--- src/rtl/hex_display_pkg.sv ---
// Shared types and constants for the seven-segment scan controller: blank code,
// scan state enum and the active-low 0-F segment patterns (bit6=g .. bit0=a).
package hex_display_pkg;

   typedef enum logic {
      ST_ON  = 1'b0,
      ST_GAP = 1'b1
   } state_t;

   localparam logic [6:0] SEG_BLANK = 7'h7F;

   localparam logic [6:0] SEG_0 = 7'b1000000;
   localparam logic [6:0] SEG_1 = 7'b1111001;
   localparam logic [6:0] SEG_2 = 7'b0100100;
   localparam logic [6:0] SEG_3 = 7'b0110000;
   localparam logic [6:0] SEG_4 = 7'b0011001;
   localparam logic [6:0] SEG_5 = 7'b0010010;
   localparam logic [6:0] SEG_6 = 7'b0000010;
   localparam logic [6:0] SEG_7 = 7'b1111000;
   localparam logic [6:0] SEG_8 = 7'b0000000;
   localparam logic [6:0] SEG_9 = 7'b0010000;
   localparam logic [6:0] SEG_A = 7'b0001000;
   localparam logic [6:0] SEG_B = 7'b0000011;
   localparam logic [6:0] SEG_C = 7'b1000110;
   localparam logic [6:0] SEG_D = 7'b0100001;
   localparam logic [6:0] SEG_E = 7'b0000110;
   localparam logic [6:0] SEG_F = 7'b0001110;

   function automatic logic [6:0] seg_of(input logic [3:0] nib);
      case (nib)
         4'h0: seg_of = SEG_0;
         4'h1: seg_of = SEG_1;
         4'h2: seg_of = SEG_2;
         4'h3: seg_of = SEG_3;
         4'h4: seg_of = SEG_4;
         4'h5: seg_of = SEG_5;
         4'h6: seg_of = SEG_6;
         4'h7: seg_of = SEG_7;
         4'h8: seg_of = SEG_8;
         4'h9: seg_of = SEG_9;
         4'hA: seg_of = SEG_A;
         4'hB: seg_of = SEG_B;
         4'hC: seg_of = SEG_C;
         4'hD: seg_of = SEG_D;
         4'hE: seg_of = SEG_E;
         default: seg_of = SEG_F;
      endcase
   endfunction

endpackage

--- src/rtl/hex_display_scan_ctrl_hex7seg.sv ---
// HEXto7Segment: combinational nibble to active-low seven-segment decoder
// (bit6=g .. bit0=a).
module HEXto7Segment (
   input  logic [3:0] i_hex,
   output logic [6:0] o_seg
);

   always_comb begin
      case (i_hex)
         4'h0: o_seg = 7'b1000000;
         4'h1: o_seg = 7'b1111001;
         4'h2: o_seg = 7'b0100100;
         4'h3: o_seg = 7'b0110000;
         4'h4: o_seg = 7'b0011001;
         4'h5: o_seg = 7'b0010010;
         4'h6: o_seg = 7'b0000010;
         4'h7: o_seg = 7'b1111000;
         4'h8: o_seg = 7'b0000000;
         4'h9: o_seg = 7'b0010000;
         4'hA: o_seg = 7'b0001000;
         4'hB: o_seg = 7'b0000011;
         4'hC: o_seg = 7'b1000110;
         4'hD: o_seg = 7'b0100001;
         4'hE: o_seg = 7'b0000110;
         default: o_seg = 7'b0001110;
      endcase
   end

endmodule

--- src/rtl/hex_display_scan_ctrl.sv ---
// Time-multiplexed common-anode seven-segment scan controller with frame-synchronous
// value commit. Optional macro LEADING_ZERO_BLANK_EN auto-blanks leading zero digits.
module hex_display_scan_ctrl
   import hex_display_pkg::*;
#(
   parameter int NUM_DIGITS   = 4,
   parameter int REFRESH_DIV  = 50000,
   parameter int BLANK_CYCLES = 8
) (
   input  logic                      clk,
   input  logic                      rst,
   input  logic [4*NUM_DIGITS-1:0]   value_in,
   input  logic [NUM_DIGITS-1:0]     blank_mask,
   input  logic                      load,
   output logic [6:0]                seg_out,
   output logic [NUM_DIGITS-1:0]     digit_en,
   output logic [$clog2(NUM_DIGITS)-1:0] digit_idx,
   output logic                      frame_tick
);

   localparam int VW   = 4 * NUM_DIGITS;
   localparam int IW   = $clog2(NUM_DIGITS);
   localparam int MAXC = (REFRESH_DIV > BLANK_CYCLES) ? REFRESH_DIV : BLANK_CYCLES;
   localparam int CW   = $clog2(MAXC + 1);
   localparam logic [IW-1:0] LAST_IDX = IW'(NUM_DIGITS - 1);
   localparam logic [CW-1:0] ON_LAST  = CW'(REFRESH_DIV - 1);
   localparam logic [CW-1:0] GAP_LAST = CW'(BLANK_CYCLES - 1);

   state_t                r_state;
   logic [CW-1:0]         r_cnt;
   logic [IW-1:0]         r_idx;
   logic [VW-1:0]         r_sh_val;
   logic [NUM_DIGITS-1:0] r_sh_mask;
   logic [VW-1:0]         r_act_val;
   logic [NUM_DIGITS-1:0] r_act_mask;
   logic                  r_pend;
   logic                  r_tick;
   logic                  r_armed;
   logic [6:0]            r_seg;
   logic [NUM_DIGITS-1:0] r_en;

   state_t                w_state_nxt;
   logic [CW-1:0]         w_cnt_nxt;
   logic [IW-1:0]         w_idx_nxt;
   logic                  w_tick_nxt;
   logic [VW-1:0]         w_src_val;
   logic [NUM_DIGITS-1:0] w_src_mask;
   logic [VW-1:0]         w_act_val_nxt;
   logic [NUM_DIGITS-1:0] w_act_mask_nxt;
   logic [3:0]            w_nib;
   logic                  w_dark;
   logic [NUM_DIGITS-1:0] w_en_nxt;
   logic [6:0]            w_seg_dec;
   logic [6:0]            w_seg_nxt;

`ifdef LEADING_ZERO_BLANK_EN
   // Digit i goes dark when it and every digit above it are zero; digit 0 always shows.
   function automatic logic [NUM_DIGITS-1:0] lz_mask(input logic [VW-1:0]         v,
                                                     input logic [NUM_DIGITS-1:0] m);
      logic zero_above;
      lz_mask    = m;
      zero_above = 1'b1;
      for (int i = NUM_DIGITS - 1; i >= 1; i--) begin
         zero_above = zero_above & (v[4*i +: 4] == 4'h0);
         if (zero_above) lz_mask[i] = 1'b1;
      end
   endfunction
`endif

   always_comb begin
      w_state_nxt = r_state;
      w_cnt_nxt   = r_cnt + 1'b1;
      w_idx_nxt   = r_idx;
      case (r_state)
         ST_ON: begin
            if (r_cnt == ON_LAST) begin
               w_state_nxt = ST_GAP;
               w_cnt_nxt   = '0;
            end
         end
         default: begin
            if (r_cnt == GAP_LAST) begin
               w_state_nxt = ST_ON;
               w_cnt_nxt   = '0;
               w_idx_nxt   = (r_idx == LAST_IDX) ? '0 : r_idx + 1'b1;
            end
         end
      endcase
      // The gap straight after reset has nothing to commit, so it is not a frame boundary.
      w_tick_nxt = r_armed && (w_state_nxt == ST_GAP) && (w_cnt_nxt == GAP_LAST) &&
                   (w_idx_nxt == LAST_IDX);
   end

   // A load on the commit cycle bypasses the shadow so it shows in the very next frame.
   always_comb begin
      w_src_val      = r_sh_val;
      w_src_mask     = r_sh_mask;
      w_act_val_nxt  = r_act_val;
      w_act_mask_nxt = r_act_mask;
      if (load) begin
         w_src_val  = value_in;
         w_src_mask = blank_mask;
      end
      if (r_tick && (load || r_pend)) begin
         w_act_val_nxt = w_src_val;
`ifdef LEADING_ZERO_BLANK_EN
         w_act_mask_nxt = lz_mask(w_src_val, w_src_mask);
`else
         w_act_mask_nxt = w_src_mask;
`endif
      end
   end

   always_comb begin
      w_nib    = '0;
      w_dark   = 1'b0;
      w_en_nxt = '1;
      for (int i = 0; i < NUM_DIGITS; i++) begin
         if (w_idx_nxt == IW'(i)) begin
            w_nib  = w_act_val_nxt[4*i +: 4];
            w_dark = w_act_mask_nxt[i];
            if (w_state_nxt == ST_ON) w_en_nxt[i] = 1'b0;
         end
      end
   end

   HEXto7Segment u_hex7seg (
      .i_hex (w_nib),
      .o_seg (w_seg_dec)
   );

   assign w_seg_nxt = ((w_state_nxt == ST_ON) && !w_dark) ? w_seg_dec : SEG_BLANK;

   always_ff @(posedge clk) begin
      if (rst) begin
         r_state    <= ST_GAP;
         r_cnt      <= '0;
         r_idx      <= LAST_IDX;
         r_sh_val   <= '0;
         r_sh_mask  <= '0;
         r_act_val  <= '0;
         r_act_mask <= '0;
         r_pend     <= 1'b0;
         r_tick     <= 1'b0;
         r_armed    <= 1'b0;
         r_seg      <= SEG_BLANK;
         r_en       <= '1;
      end else begin
         r_state    <= w_state_nxt;
         r_cnt      <= w_cnt_nxt;
         r_idx      <= w_idx_nxt;
         r_act_val  <= w_act_val_nxt;
         r_act_mask <= w_act_mask_nxt;
         r_tick     <= w_tick_nxt;
         r_armed    <= r_armed | (w_state_nxt == ST_ON);
         r_seg      <= w_seg_nxt;
         r_en       <= w_en_nxt;
         if (load) begin
            r_sh_val  <= value_in;
            r_sh_mask <= blank_mask;
         end
         if (r_tick)    r_pend <= 1'b0;
         else if (load) r_pend <= 1'b1;
      end
   end

   assign seg_out    = r_seg;
   assign digit_en   = r_en;
   assign digit_idx  = r_idx;
   assign frame_tick = r_tick;

endmodule

--- config.mk ---
export PLATFORM = asap7
export DESIGN_NAME = hex_display_scan_ctrl
export DESIGN_NICKNAME = d
export VERILOG_FILES = /design/src/rtl/hex_display_pkg.sv /design/src/rtl/hex_display_scan_ctrl_hex7seg.sv /design/src/rtl/hex_display_scan_ctrl.sv
export SDC_FILE = /design/constraint.sdc
export NUM_CORES = 1
export LEC_CHECK = 0
export BUFFER_PORTS_ARGS = -buffer_cell BUFx2_ASAP7_75t_R
export CAP_MARGIN = 10
export CORE_UTILIZATION = 40
export CORNER = TC
export CTS_BUF_LIST = BUFx4_ASAP7_75t_R BUFx8_ASAP7_75t_R BUFx16f_ASAP7_75t_R
export CTS_CLUSTER_SIZE = 16
export DETAILED_ROUTE_END_ITERATION = 10
export PLACE_DENSITY = 0.64
export SYNTH_ARGS = -nofsm -noshare
export SYNTH_HDL_FRONTEND = slang
export SYNTH_SLANG_ARGS = --single-unit
--- constraint.sdc ---
# times in ps, capacitances in fF
create_clock -name clk -period 375 [get_ports clk]
set_clock_uncertainty 20 [all_clocks]
set_input_delay 56.25 -clock clk [delete_from_list [all_inputs] [get_ports clk]]
set_output_delay 56.25 -clock clk [all_outputs]
set_load 2 [all_outputs]
Word level (Yosys, flattened, before mapping)
Memories as Yosys holds them, arrays and structs flattened. A register that Yosys moved wholly into a read port is not among the register bits.
Cells that the tools add are included.
- reduce and logical (&&, ||, !) cells: 14
- add/sub/neg operators: 2
- equality and inequality tests: 7
- muxes and demuxes: 22
- bitwise logic cells: 7
- operator list (operator ; number):
    $mux 16 ; 5
    $eq 16x3->1 const B ; 2
    $mux 4 ; 6
    $add 16x1->16 const B ; 1
    $eq 16x16->1 const B ; 1
    $reduce_or 2->1 ; 6
    $mux 1 ; 8
    $eq 2x2->1 const B ; 3
    $mux 2 ; 3
    $not 1->1 ; 6
    $logic_and 1x1->1 ; 5
    $add 2x1->2 const B ; 1
    $eq 2x1->1 const B ; 1
    $logic_not 2->1 ; 1
    $logic_not 1->1 ; 1
    $logic_or 1x1->1 ; 1
    $or 1x1->1 ; 1
- input bits: 23
- bits in registers: 66
- memories kept: 1
- bits in read-only memories: 112
- word-level logic and storage cells: 67
- memory list (memory ; words ; bits a word ; rd ports ; clocked after memory_dff ; write ports ; RTL line ; source):
    (no name shown) ; 16 ; 7 ; 1 ; 1 ; 0 ; hex_display_scan_ctrl_hex7seg.sv:9 ; case (i_hex)

Longest topological paths before layout
Gate-level depths: netlist of run 1.
- depth after elaboration: 13
- mapped depth: 11

By module
From an unflattened synthesis of run 1, not the netlist that was laid out.
- cell total of the unflattened synthesis: 417
- area total of the unflattened synthesis: 54.325 µm²
- by module, submodules not included (module ; seq. area each (µm²) ; cells an instance ; area each (µm²) ; instances):
    hex_display_scan_ctrl ; 21.287 ; 383 ; 50.913 ; 1
    HEXto7Segment ; 0.000 ; 34 ; 3.412 ; 1

Worst setup path before layout of run 1
Ideal clock, no wire load.
- path type: register -> register
- start: register r_cnt[3]
- end: register r_tick, in the netlist frame_tick
- cell stages (with the launch flop): 9
- arrival: 389.0 ps
- setup time: 20.1 ps
- setup slack: -54.1 ps
- buffers on the path: 0
- period minus slack after synthesis: 429.1 ps
- cells stage by stage: DFFHQNx1 > OR5x1 > OR4x1 > OR3x2 > OR4x1 > OR3x1 > INVx1 > AO32x1 > OA211x2
- word-level cells in the longest chain between the ends: 6
- elaborated cells on any way between the ends: 16
- RTL lines (item ; RTL line ; source):
    start: declaration ; hex_display_scan_ctrl.sv:30 ; logic [CW-1:0] r_cnt;
    start signal: assignment ; hex_display_scan_ctrl.sv:150 ; r_cnt <= w_cnt_nxt;
    $add 16x1->16 (tied with other cells) ; hex_display_scan_ctrl.sv:72 ; w_cnt_nxt = r_cnt + 1'b1;
    $mux 16 (tied with other cells) ; hex_display_scan_ctrl.sv:76 ; if (r_cnt == ON_LAST) begin
    $mux 16 / $mux 1 (equally long branches) ; hex_display_scan_ctrl.sv:74 ; case (r_state)
    $eq 16x3->1 / $logic_and 1x1->1 (equally long branches) ; hex_display_scan_ctrl.sv:90 ; w_tick_nxt = r_armed && (w_state_nxt == ST_GAP) && (w_cnt_nxt == GAP_LAST) &&
    $logic_and 1x1->1 ; hex_display_scan_ctrl.sv:90 ;
    $logic_and 1x1->1 * ; hex_display_scan_ctrl.sv:90 ;
    end signal: assignment ; hex_display_scan_ctrl.sv:154 ; r_tick <= w_tick_nxt;
    end: declaration ; hex_display_scan_ctrl.sv:37 ; logic r_tick;
Mark *: on every way between the ends. The rest lies on a longest branch, timed or not.
A chain may end at the register's enable or synchronous reset.

Worst setup path in the final report of run 1
- start: register r_cnt[0]
- end: register r_seg[0], in the netlist seg_out[0]
- word-level cells in the longest chain between the ends: 12
- elaborated cells on any way between the ends: 24
- RTL lines (item ; RTL line ; source):
    $eq 16x3->1 ; hex_display_scan_ctrl.sv:82 ; if (r_cnt == GAP_LAST) begin
    $mux 2 ; hex_display_scan_ctrl.sv:82 ;
    $mux 2 ; hex_display_scan_ctrl.sv:74 ;
    $logic_not 2->1 ; hex_display_scan_ctrl.sv:119 ; if (w_idx_nxt == IW'(i)) begin
    $mux 1 (4 in series) ; hex_display_scan_ctrl.sv:119 ;
    $logic_not 1->1 ; hex_display_scan_ctrl.sv:132 ; assign w_seg_nxt = ((w_state_nxt == ST_ON) && !w_dark) ? w_seg_dec : SEG_BLANK;
    $logic_and 1x1->1 ; hex_display_scan_ctrl.sv:132 ;
    $not 1->1 (no line) ; -- ;
    $reduce_or 2->1 (no line) ; -- ;
    end: declaration ; hex_display_scan_ctrl.sv:39 ; logic [6:0] r_seg;
Several ways; a longest one is shown, not always the timed one.

==> flow_summary.toml, run 1 <==
[final_layout]
antenna_cells = 0
area_growth_pct = 25.5
stdcell_count = 627
fin_nets = 559
final_cell_mix = "76 x BUFx3, 73 x DFFHQNx1, 55 x NAND2x1"
final_common_cell = "BUFx3"
drive_above_1_share = 0.449
postLayoutCoreUtil = 0.508

[floorplan]
die_w_um = 13.7
row_count = 43
die_y_um = 13.7
die-area_sq_um = 188
io_pins = 37
core_area_sq_um = 135
initial_utilization = 0.404

[drt]
wl_per_cell_um = 1.73
first_pass_iters = 2
drt_iter0_markers = 95
ant_nets = 0
avgViaCountPerCell = 6.57
vias = 4118
drt-total-wl_um = 1080
drc_errors = 0

[sta]
drv_slew = 0
slew_headroom = 0.659
period_share = 1.05
fmax_mhz = 2550
setup_viol = 9
rsz0062_at_grt = "true"
hold_viol = 0
period_minus_slack_ps = 392
tightestPinTransition_ps = 109
worst_slack_ps = -17.0

[power_and_ir_drop]
fin_total_pwr_w = 0.000436
p_leak_nw = 74.6
pwr_density_cell_nw_per_um2 = 6340
vdd_drop_max_mv = 2.70

[hold_path]
hold_class = "input pin to flop"
hp-start = "blank_mask[0]"

[placed_design]
dp_cells = 601
gp_congestion = 0.576
hpwl_um = 818
port_buffers = 36

[logic_synthesis]
synth-main-ff-cell = "DFFHQNx1"
ys_seq_area_frac = 0.389
synth_area_sq_um = 54.8
ys_seq_elements = 73
synth_cells = 423
synth_fp_nets = 446
ys_warn_count = 1
synth_cell_type_count = 31
syn_avg_cell_area_sq_um = 0.129
async_reset_ff_frac = 0

[worst_setup_path]
arrival_ps = 430
setup.worst_path.class = "flop to flop"
worst-path-max-fanout = 6
regToRegStartpoint = "r_cnt[0]$_SDFF_PP0_"
critPathLaunchType = "flop"
rrSetupSlack_ps = -17
crit_start = "r_cnt[0]$_SDFF_PP0_"
end_kind = "flop"
cp.required_ps = 413

[cts]
clock_latency_ps = 64
cts_tree = "done"
clock-sinks = 73
ctsRootBufferMaster = "BUFx4"
cts_made_buffers = 9
clk_path_buf_depth = 2
clkTransAtPathRegs_ps = 23
htreeDepth = 3

[global_route]
m3_usage = 0.136
grt_pass1_vias = 3890
top_usage_layer = "M2"
use_m4 = 0.0198
grt_max_degree = 27
grt_util_all_layers = 0.0725
grt_first_pass_wirelength_um = 1800
gr-usage-m2 = 0.170
overflow = 0

[status]
status = "complete, but fails checks"
violations = "setup timing"

[run]
cap_violations = 0
==> flip-flops by register name, summed over array words and instances, names as in the netlist <==
register / flops
r_state: 1
r_act_mask: 4
r_armed: 1
r_act_val: 16
r_cnt: 16
r_sh_mask: 4
digit_en: 4
r_sh_val: 16
r_pend: 1
digit_idx: 2
seg_out: 7
frame_tick: 1
==> path summary, 6_finish.rpt <==
kind / to / depth (start not counted)
worst max-delay path: seg_out[0]$_SDFF_PP1_ / 9
worst min-delay path: r_sh_mask[0]$_SDFF_PP0_ / 4
worst max register to register: seg_out[0]$_SDFF_PP1_ / 9
worst min register to register: r_armed$_SDFF_PP0_ / 1
==> cells in the mapped netlist (6+ instances only) <==
master / number / share of area
OR4x1: 13 / 0.024
AO221x1: 9 / 0.024
OR2x2: 6 / 0.0096
INVx1: 32 / 0.026
AND4x1: 12 / 0.022
OA211x2: 19 / 0.040
AND3x1: 19 / 0.030
BUFx2: 18 / 0.024
AOI21x1: 6 / 0.013
AO21x1: 14 / 0.022
DFFHQNx1: 73 / 0.39
AND2x2: 38 / 0.061
NOR2x1: 32 / 0.051
OAI21x1: 6 / 0.013
OR3x1: 13 / 0.021
NAND2x1: 56 / 0.089
OA21x2: 22 / 0.041
==> power breakdown <==
group          internal (W)  total [W]  switching (W)
logic             0.0000225  0.0000425      0.0000200
clock network     0.0000769   0.000157      0.0000802
registers          0.000234   0.000236     0.00000184
total              0.000333   0.000436       0.000102
==> cell type report <==
class,instances,area (sq um)
fill,695,66.7
multi-input combinational,298,31.2
sequential,73,21.3
timing repair buffer,122,10.7
tap,86,2.51
clock buffer,14,1.57
inverter,32,1.40
clock inverter,2,0.146
==> through the flow <==
stage          instance area (sq um)  hold slack, ps  setup TNS, ps  setup WS [ps]
6_report                        68.7            8.32          -90.9          -17.0
3_3_place_gp                    65.8            37.8          -73.8          -11.3
4_1_cts                         68.1            6.51          -84.5          -17.0
2_1_floorplan                   55.1            34.1           -311          -53.8
3_5_place_dp                    65.8            38.7          -97.6          -14.4
5_1_grt                         68.7            5.07           -162          -25.2
==> timing repair <==
item,CTS,global route
setup buffers,4,5
hold buffers,0,0
gates resized for setup,4,2
endpoints found under the setup margin,9,9
cloned,1,0
pin swaps,14,6
==> critical path, stage by stage (launching register included) <==
cell and delay [ps]:
DFFHQNx1 56, OR3x2 41, OR4x2 54, OA21x2 32
OA211x2 31, OR4x1 46, BUFx6f 26, AND2x4 21
OR3x1 28, AO221x1 30
==> metal layers <==
layer	wire, um	vias up
M3	513	181
M1	-	1702
M5	36	0
M4	74	37
M6	0	0
M7	0	-
M2	458	2198
==> kinds of logic after synthesis <==
kind of cell / Yosys count / synth area share
and+or+nand+nor: 204 / 0.344
AOI/OAI and AO/OA: 89 / 0.199
DFF: 73 / 0.389
buffers and inverters: 52 / 0.0548
xor gates and xnor gates: 4 / 0.0117
adders and majority gates: 1 / 0.00240
No activity file was read; power rests on OpenSTA's default activity.
==> run 2, diff against run 1 <==
- PLACE_DENSITY: 0.64 -> default
- PLACE_DENSITY_LB_ADDON: default -> 0.1
- clock period: 375 -> 360 ps (I/O delays scaled with it)
==> run 2 against run 1 <==
Effect of this change:
- the flow still finishes with violations (setup timing)
- final area is 1.7% higher
- core utilization increased by 0.88 points
- critical path depth is the same
- critical endpoint unchanged
- largest cell class unchanged
==> flow_summary.toml, run 2 (same netlist as run 1, synthesis figures left out) <==
[status]
status = "complete, but fails checks"
violations = "setup timing"

[global_route]
overflow = 0
grt_pass1_vias = 3990
grt_first_pass_wirelength_um = 1830
grt_util_all_layers = 0.0750
grt_max_degree = 27

[drt]
ant_nets = 0
wl_m2_um = 468
first_pass_iters = 4
vias = 4203
drt-total-wl_um = 1110
dr_wl_m4_um = 70
drt_iter0_markers = 57
drc_errors = 0
wl_m3_um = 532
avgViaCountPerCell = 6.56
wl_per_cell_um = 1.73

[hold_path]
hold_path_depth = 4
hold_class = "input pin to flop"
hp-start = "value_in[14]"
min_to = "r_sh_val[14]$_SDFF_PP0_"

[final_layout]
drive_above_1_share = 0.465
antenna_cells = 0
top_regs = "r_act_val (16), r_cnt (16), r_sh_val (16)"
postLayoutCoreUtil = 0.516
stdcell_count = 641
final_cell_mix = "91 x BUFx3, 73 x DFFHQNx1, 55 x NAND2x1"
final_common_cell = "BUFx3"
area_growth_pct = 27.7
fillers = 722
fin_nets = 573

[sta]
drv_slew = 0
tightestPinTransition_ps = 105
worst_slack_ps = -31.1
fmax_mhz = 2560
period_minus_slack_ps = 391
whs_ps = 9.42
slew_headroom = 0.673
rsz0062_at_grt = "true"
setup_viol = 10
hold_viol = 0
period_share = 1.09

[cts]
cts_made_buffers = 9
cts_tree = "done"
clock_latency_ps = 64
htreeDepth = 3
clock-sinks = 73
ctsRootBufferMaster = "BUFx4"
clk_path_buf_depth = 2
clkTransAtPathRegs_ps = 23

[floorplan]
io_pins = 37
die_w_um = 13.7
core_area_sq_um = 135
initial_utilization = 0.404
row_count = 43
die-area_sq_um = 188
die_y_um = 13.7

[power_and_ir_drop]
vdd_drop_max_mv = 2.83
p_leak_nw = 77.2
pwr_density_cell_nw_per_um2 = 6530
fin_total_pwr_w = 0.000457

[placed_design]
dp_cells = 614
place_ws_ps = -37.1
hpwl_um = 844
port_buffers = 36
gp_congestion = 0.560

[run]
cap_violations = 0

[worst_setup_path]
worst-path-max-fanout = 9
end_kind = "flop"
cp.required_ps = 402
critPathLaunchType = "flop"
r2r_cells = 9
crit_start = "r_cnt[2]$_SDFF_PP0_"
cpPeakStageDelay_ps = 59
setup.worst_path.class = "flop to flop"
arrival_ps = 433
cp_slowest_cell = "OR4x2"
path_cells = "OR3x2 -> OR4x2 -> OA21x2 -> OA211x2 -> OR4x1 -> BUFx6f -> AND2x4 -> OR3x1 -> AO221x1"
rr_endpoint = "seg_out[0]$_SDFF_PP1_"
regToRegStartpoint = "r_cnt[2]$_SDFF_PP0_"
rrSetupSlack_ps = -31
==> run 2: cell count changes in the layout (fill, tap and decap cells not counted), sizes merged <==
cell / change
BUF: +14
==> run 2: what timing repair did <==
item / CTS / global route
gates resized for setup: 7 / 1
setup buffers: 8 / 3
pin swaps: 9 / 11
hold buffers: 0 / 0
setup endpoints to repair: 10 / 11
==> run 2: worst max-delay path, delay by kind of cell (launching register included) <==
family                 cells  cell delay, ps
AO/OA/AOI/OAI              3              94
buffers and inverters      1              26
flip-flops                 1              56
AND/OR/NAND/NOR            5             190
==> run 2: power breakdown <==
part | leakage, nW | internal (W) | switching, W
Clock | 2.16 | 0.0000840 | 0.0000820
Sequential | 16.0 | 0.000244 | 0.00000185
Combinational | 59.0 | 0.0000239 | 0.0000210
==> run 2: routing by layer <==
layer | vias to the layer above | part of all wire | global-route usage
M7 | - | 0 | 0
M6 | 0 | 0 | 0
M5 | 0 | 0.033 | 0.0311
M4 | 35 | 0.063 | 0.0187
M3 | 174 | 0.48 | 0.147
M2 | 2263 | 0.42 | 0.169
M1 | 1731 | - | -
==> run 2: worst max-delay path by stage <==
stage                             to  slack, ps
3_3_place_gp   seg_out[0]$_SDFF_PP1_        -34
4_1_cts        seg_out[0]$_SDFF_PP1_        -28
3_5_place_dp   seg_out[0]$_SDFF_PP1_        -37
5_1_grt        frame_tick$_SDFF_PP0_        -35
2_1_floorplan  frame_tick$_SDFF_PP0_        -69
6_report       seg_out[0]$_SDFF_PP1_        -31
==> run 2: cell type report <==
class,instances,area (sq um),share of cell area
Timing Repair Buffer,136,11.9,0.170
Multi-Input combinational cell,298,31.1,0.444
Inverter,32,1.41,0.0202
Sequential cell,73,21.3,0.304
Clock inverter,2,0.131,0.00188
Tap cell,86,2.51,0.0359
Clock buffer,14,1.65,0.0236
==> run 2: per-stage QoR <==
stage                     TNS [ps]  area, sq um
final                         -223         69.9
after global routing          -290         69.9
after CTS                     -188         69.6
after detailed placement      -268         66.8
after global placement        -239         66.8
after floorplan               -476         55.1
==> run 3, diff against run 2 <==
- PLACE_DENSITY_LB_ADDON: 0.1 -> 0.08
- SKIP_LAST_GASP: default -> 1
- clock period: 360 -> 315 ps (I/O delays scaled with it)
==> run 3 against run 2 <==
Effect of this change:
- critical path depth is the same
- register-to-register slack lost 48 ps
- critical endpoint unchanged
- the flow still finishes with violations (setup timing)
- worst setup slack lost 48 ps
- flip-flop and latch count is the same
- routed wire length grew 2.0%
- count of clock-buffer cells in the layout shrank 3
- first-iteration DRC count grew 16%
- core utilization grew 0.90 points
==> flow_summary.toml, run 3 (same netlist as run 1, synthesis figures left out) <==
[floorplan]
initial_utilization = 0.404
io_pins = 37
row_count = 43
core_area_sq_um = 135
die_w_um = 13.7
die-area_sq_um = 188
die_y_um = 13.7

[cts]
cts_tree = "done"
clock-sinks = 73
cts_made_buffers = 9
clk_path_buf_depth = 2
clkTransAtPathRegs_ps = 24
htreeDepth = 3
ctsRootBufferMaster = "BUFx4"
clock_latency_ps = 64

[drt]
wl_per_cell_um = 1.72
drt_iter0_markers = 66
ant_nets = 0
drc_errors = 0
avgViaCountPerCell = 6.35
first_pass_iters = 4
drt-total-wl_um = 1130
vias = 4158

[sta]
worst_slack_ps = -79.4
period_share = 1.25
hold_viol = 0
fmax_mhz = 2540
setup_viol = 12
slew_headroom = 0.652
rsz0062_at_grt = "true"
period_minus_slack_ps = 394
tightestPinTransition_ps = 111
drv_slew = 0

[power_and_ir_drop]
fin_total_pwr_w = 0.000520
p_leak_nw = 80.0
pwr_density_cell_nw_per_um2 = 7300
vdd_drop_max_mv = 2.96

[worst_setup_path]
worst-path-max-fanout = 10
setup.worst_path.class = "flop to flop"
rr_endpoint = "seg_out[0]$_SDFF_PP1_"
cpPeakStageDelay_ps = 56
path_cells = "OR3x2 -> OR4x1 -> OR4x1 -> OA211x2 -> OR4x1 -> BUFx6f -> AND2x4 -> OR3x1 -> AO221x1"
cp_slowest_cell = "DFFHQNx1"
critPathLaunchType = "flop"
cp.required_ps = 354
end_kind = "flop"
r2r_cells = 9
rrSetupSlack_ps = -79
arrival_ps = 433
regToRegStartpoint = "r_cnt[1]$_SDFF_PP0_"
cpMostUsedCell = "OR4x1"

[final_layout]
final_common_cell = "BUFx3"
postLayoutCoreUtil = 0.526
drive_above_1_share = 0.480
antenna_cells = 0
final_area_sq_um = 71.2
final_cell_mix = "103 x BUFx3, 73 x DFFHQNx1, 54 x NAND2x1"
fin_nets = 587
area_growth_pct = 30.0
stdcell_count = 655
top_regs = "r_act_val (16), r_cnt (16), r_sh_val (16)"

[hold_path]
hold_class = "input pin to flop"
min_to = "r_sh_val[14]$_SDFF_PP0_"
hold_path_depth = 4
hp-start = "value_in[14]"

[global_route]
overflow = 0
grt_util_all_layers = 0.0767
grt_pass1_vias = 3977
grt_first_pass_wirelength_um = 1880
grt_max_degree = 27

[run]
cap_violations = 0

[placed_design]
port_buffers = 36
place_ws_ps = -73.7
hpwl_um = 860
gp_congestion = 0.554
place_area_sq_um = 68.1
dp_cells = 629

[status]
status = "complete, but fails checks"
violations = "setup timing"
## run 3: final cells by class
type	instances	area [sq um]
fillers	731	64.3
clock inverters	5	0.306
flip-flops and latches	73	21.3
repair buffers	150	13.0
multi-input cells	298	31.2
inverters	32	1.40
clock buffers	11	1.41
well taps	86	2.51
## run 3: what timing repair did
action / CTS / global route
setup buffers: 4 / 4
gates resized for setup: 5 / 8
endpoints found under the setup margin: 16 / 16
cloned: 0 / 0
hold buffers: 3 / 0
endpoints found under the hold margin: 3 / 0
pin swaps: 7 / 13
## run 3: worst max-delay path by stage
stage / start / to / slack [ps] / cells after the start
after floorplan: r_cnt[3]$_SDFF_PP0_ / frame_tick$_SDFF_PP0_ / -114 / 8
after global placement: r_cnt[2]$_SDFF_PP0_ / seg_out[4]$_SDFF_PP1_ / -71 / 9
after detailed placement: r_cnt[0]$_SDFF_PP0_ / seg_out[4]$_SDFF_PP1_ / -74 / 9
after CTS: r_cnt[1]$_SDFF_PP0_ / seg_out[0]$_SDFF_PP1_ / -78 / 9
after global routing: r_cnt[1]$_SDFF_PP0_ / seg_out[0]$_SDFF_PP1_ / -86 / 9
final: r_cnt[1]$_SDFF_PP0_ / seg_out[0]$_SDFF_PP1_ / -79 / 9
## run 3: critical path: cells and delay by family (launching register included)
| kind | cells | cell delay, ps |
|---|---|---|
| AO/OA/AOI/OAI | 2 | 68 |
| AND/OR/NAND/NOR | 6 | 215 |
| flip-flops | 1 | 56 |
| buffers and inverters | 1 | 26 |
## run 3: through the flow
stage	hold WS [ps]	setup TNS [ps]
3_5_place_dp	36.8	-768
6_report	3.09	-709
2_1_floorplan	34.1	-1013
5_1_grt	1.17	-839
3_3_place_gp	37.6	-737
4_1_cts	0.697	-755
## run 3: power breakdown
group / internal, W / switching, W
Sequential: 0.000279 / 0.00000216
Clock: 0.0000877 / 0.0000997
Combinational: 0.0000271 / 0.0000244
## run 3: layer usage
metal / global-route usage / wire length [um]
M5: 0.0235 / 28
M4: 0.0273 / 75
M3: 0.145 / 532
M7: 0 / 0
M2: 0.179 / 493
M6: 0 / 0
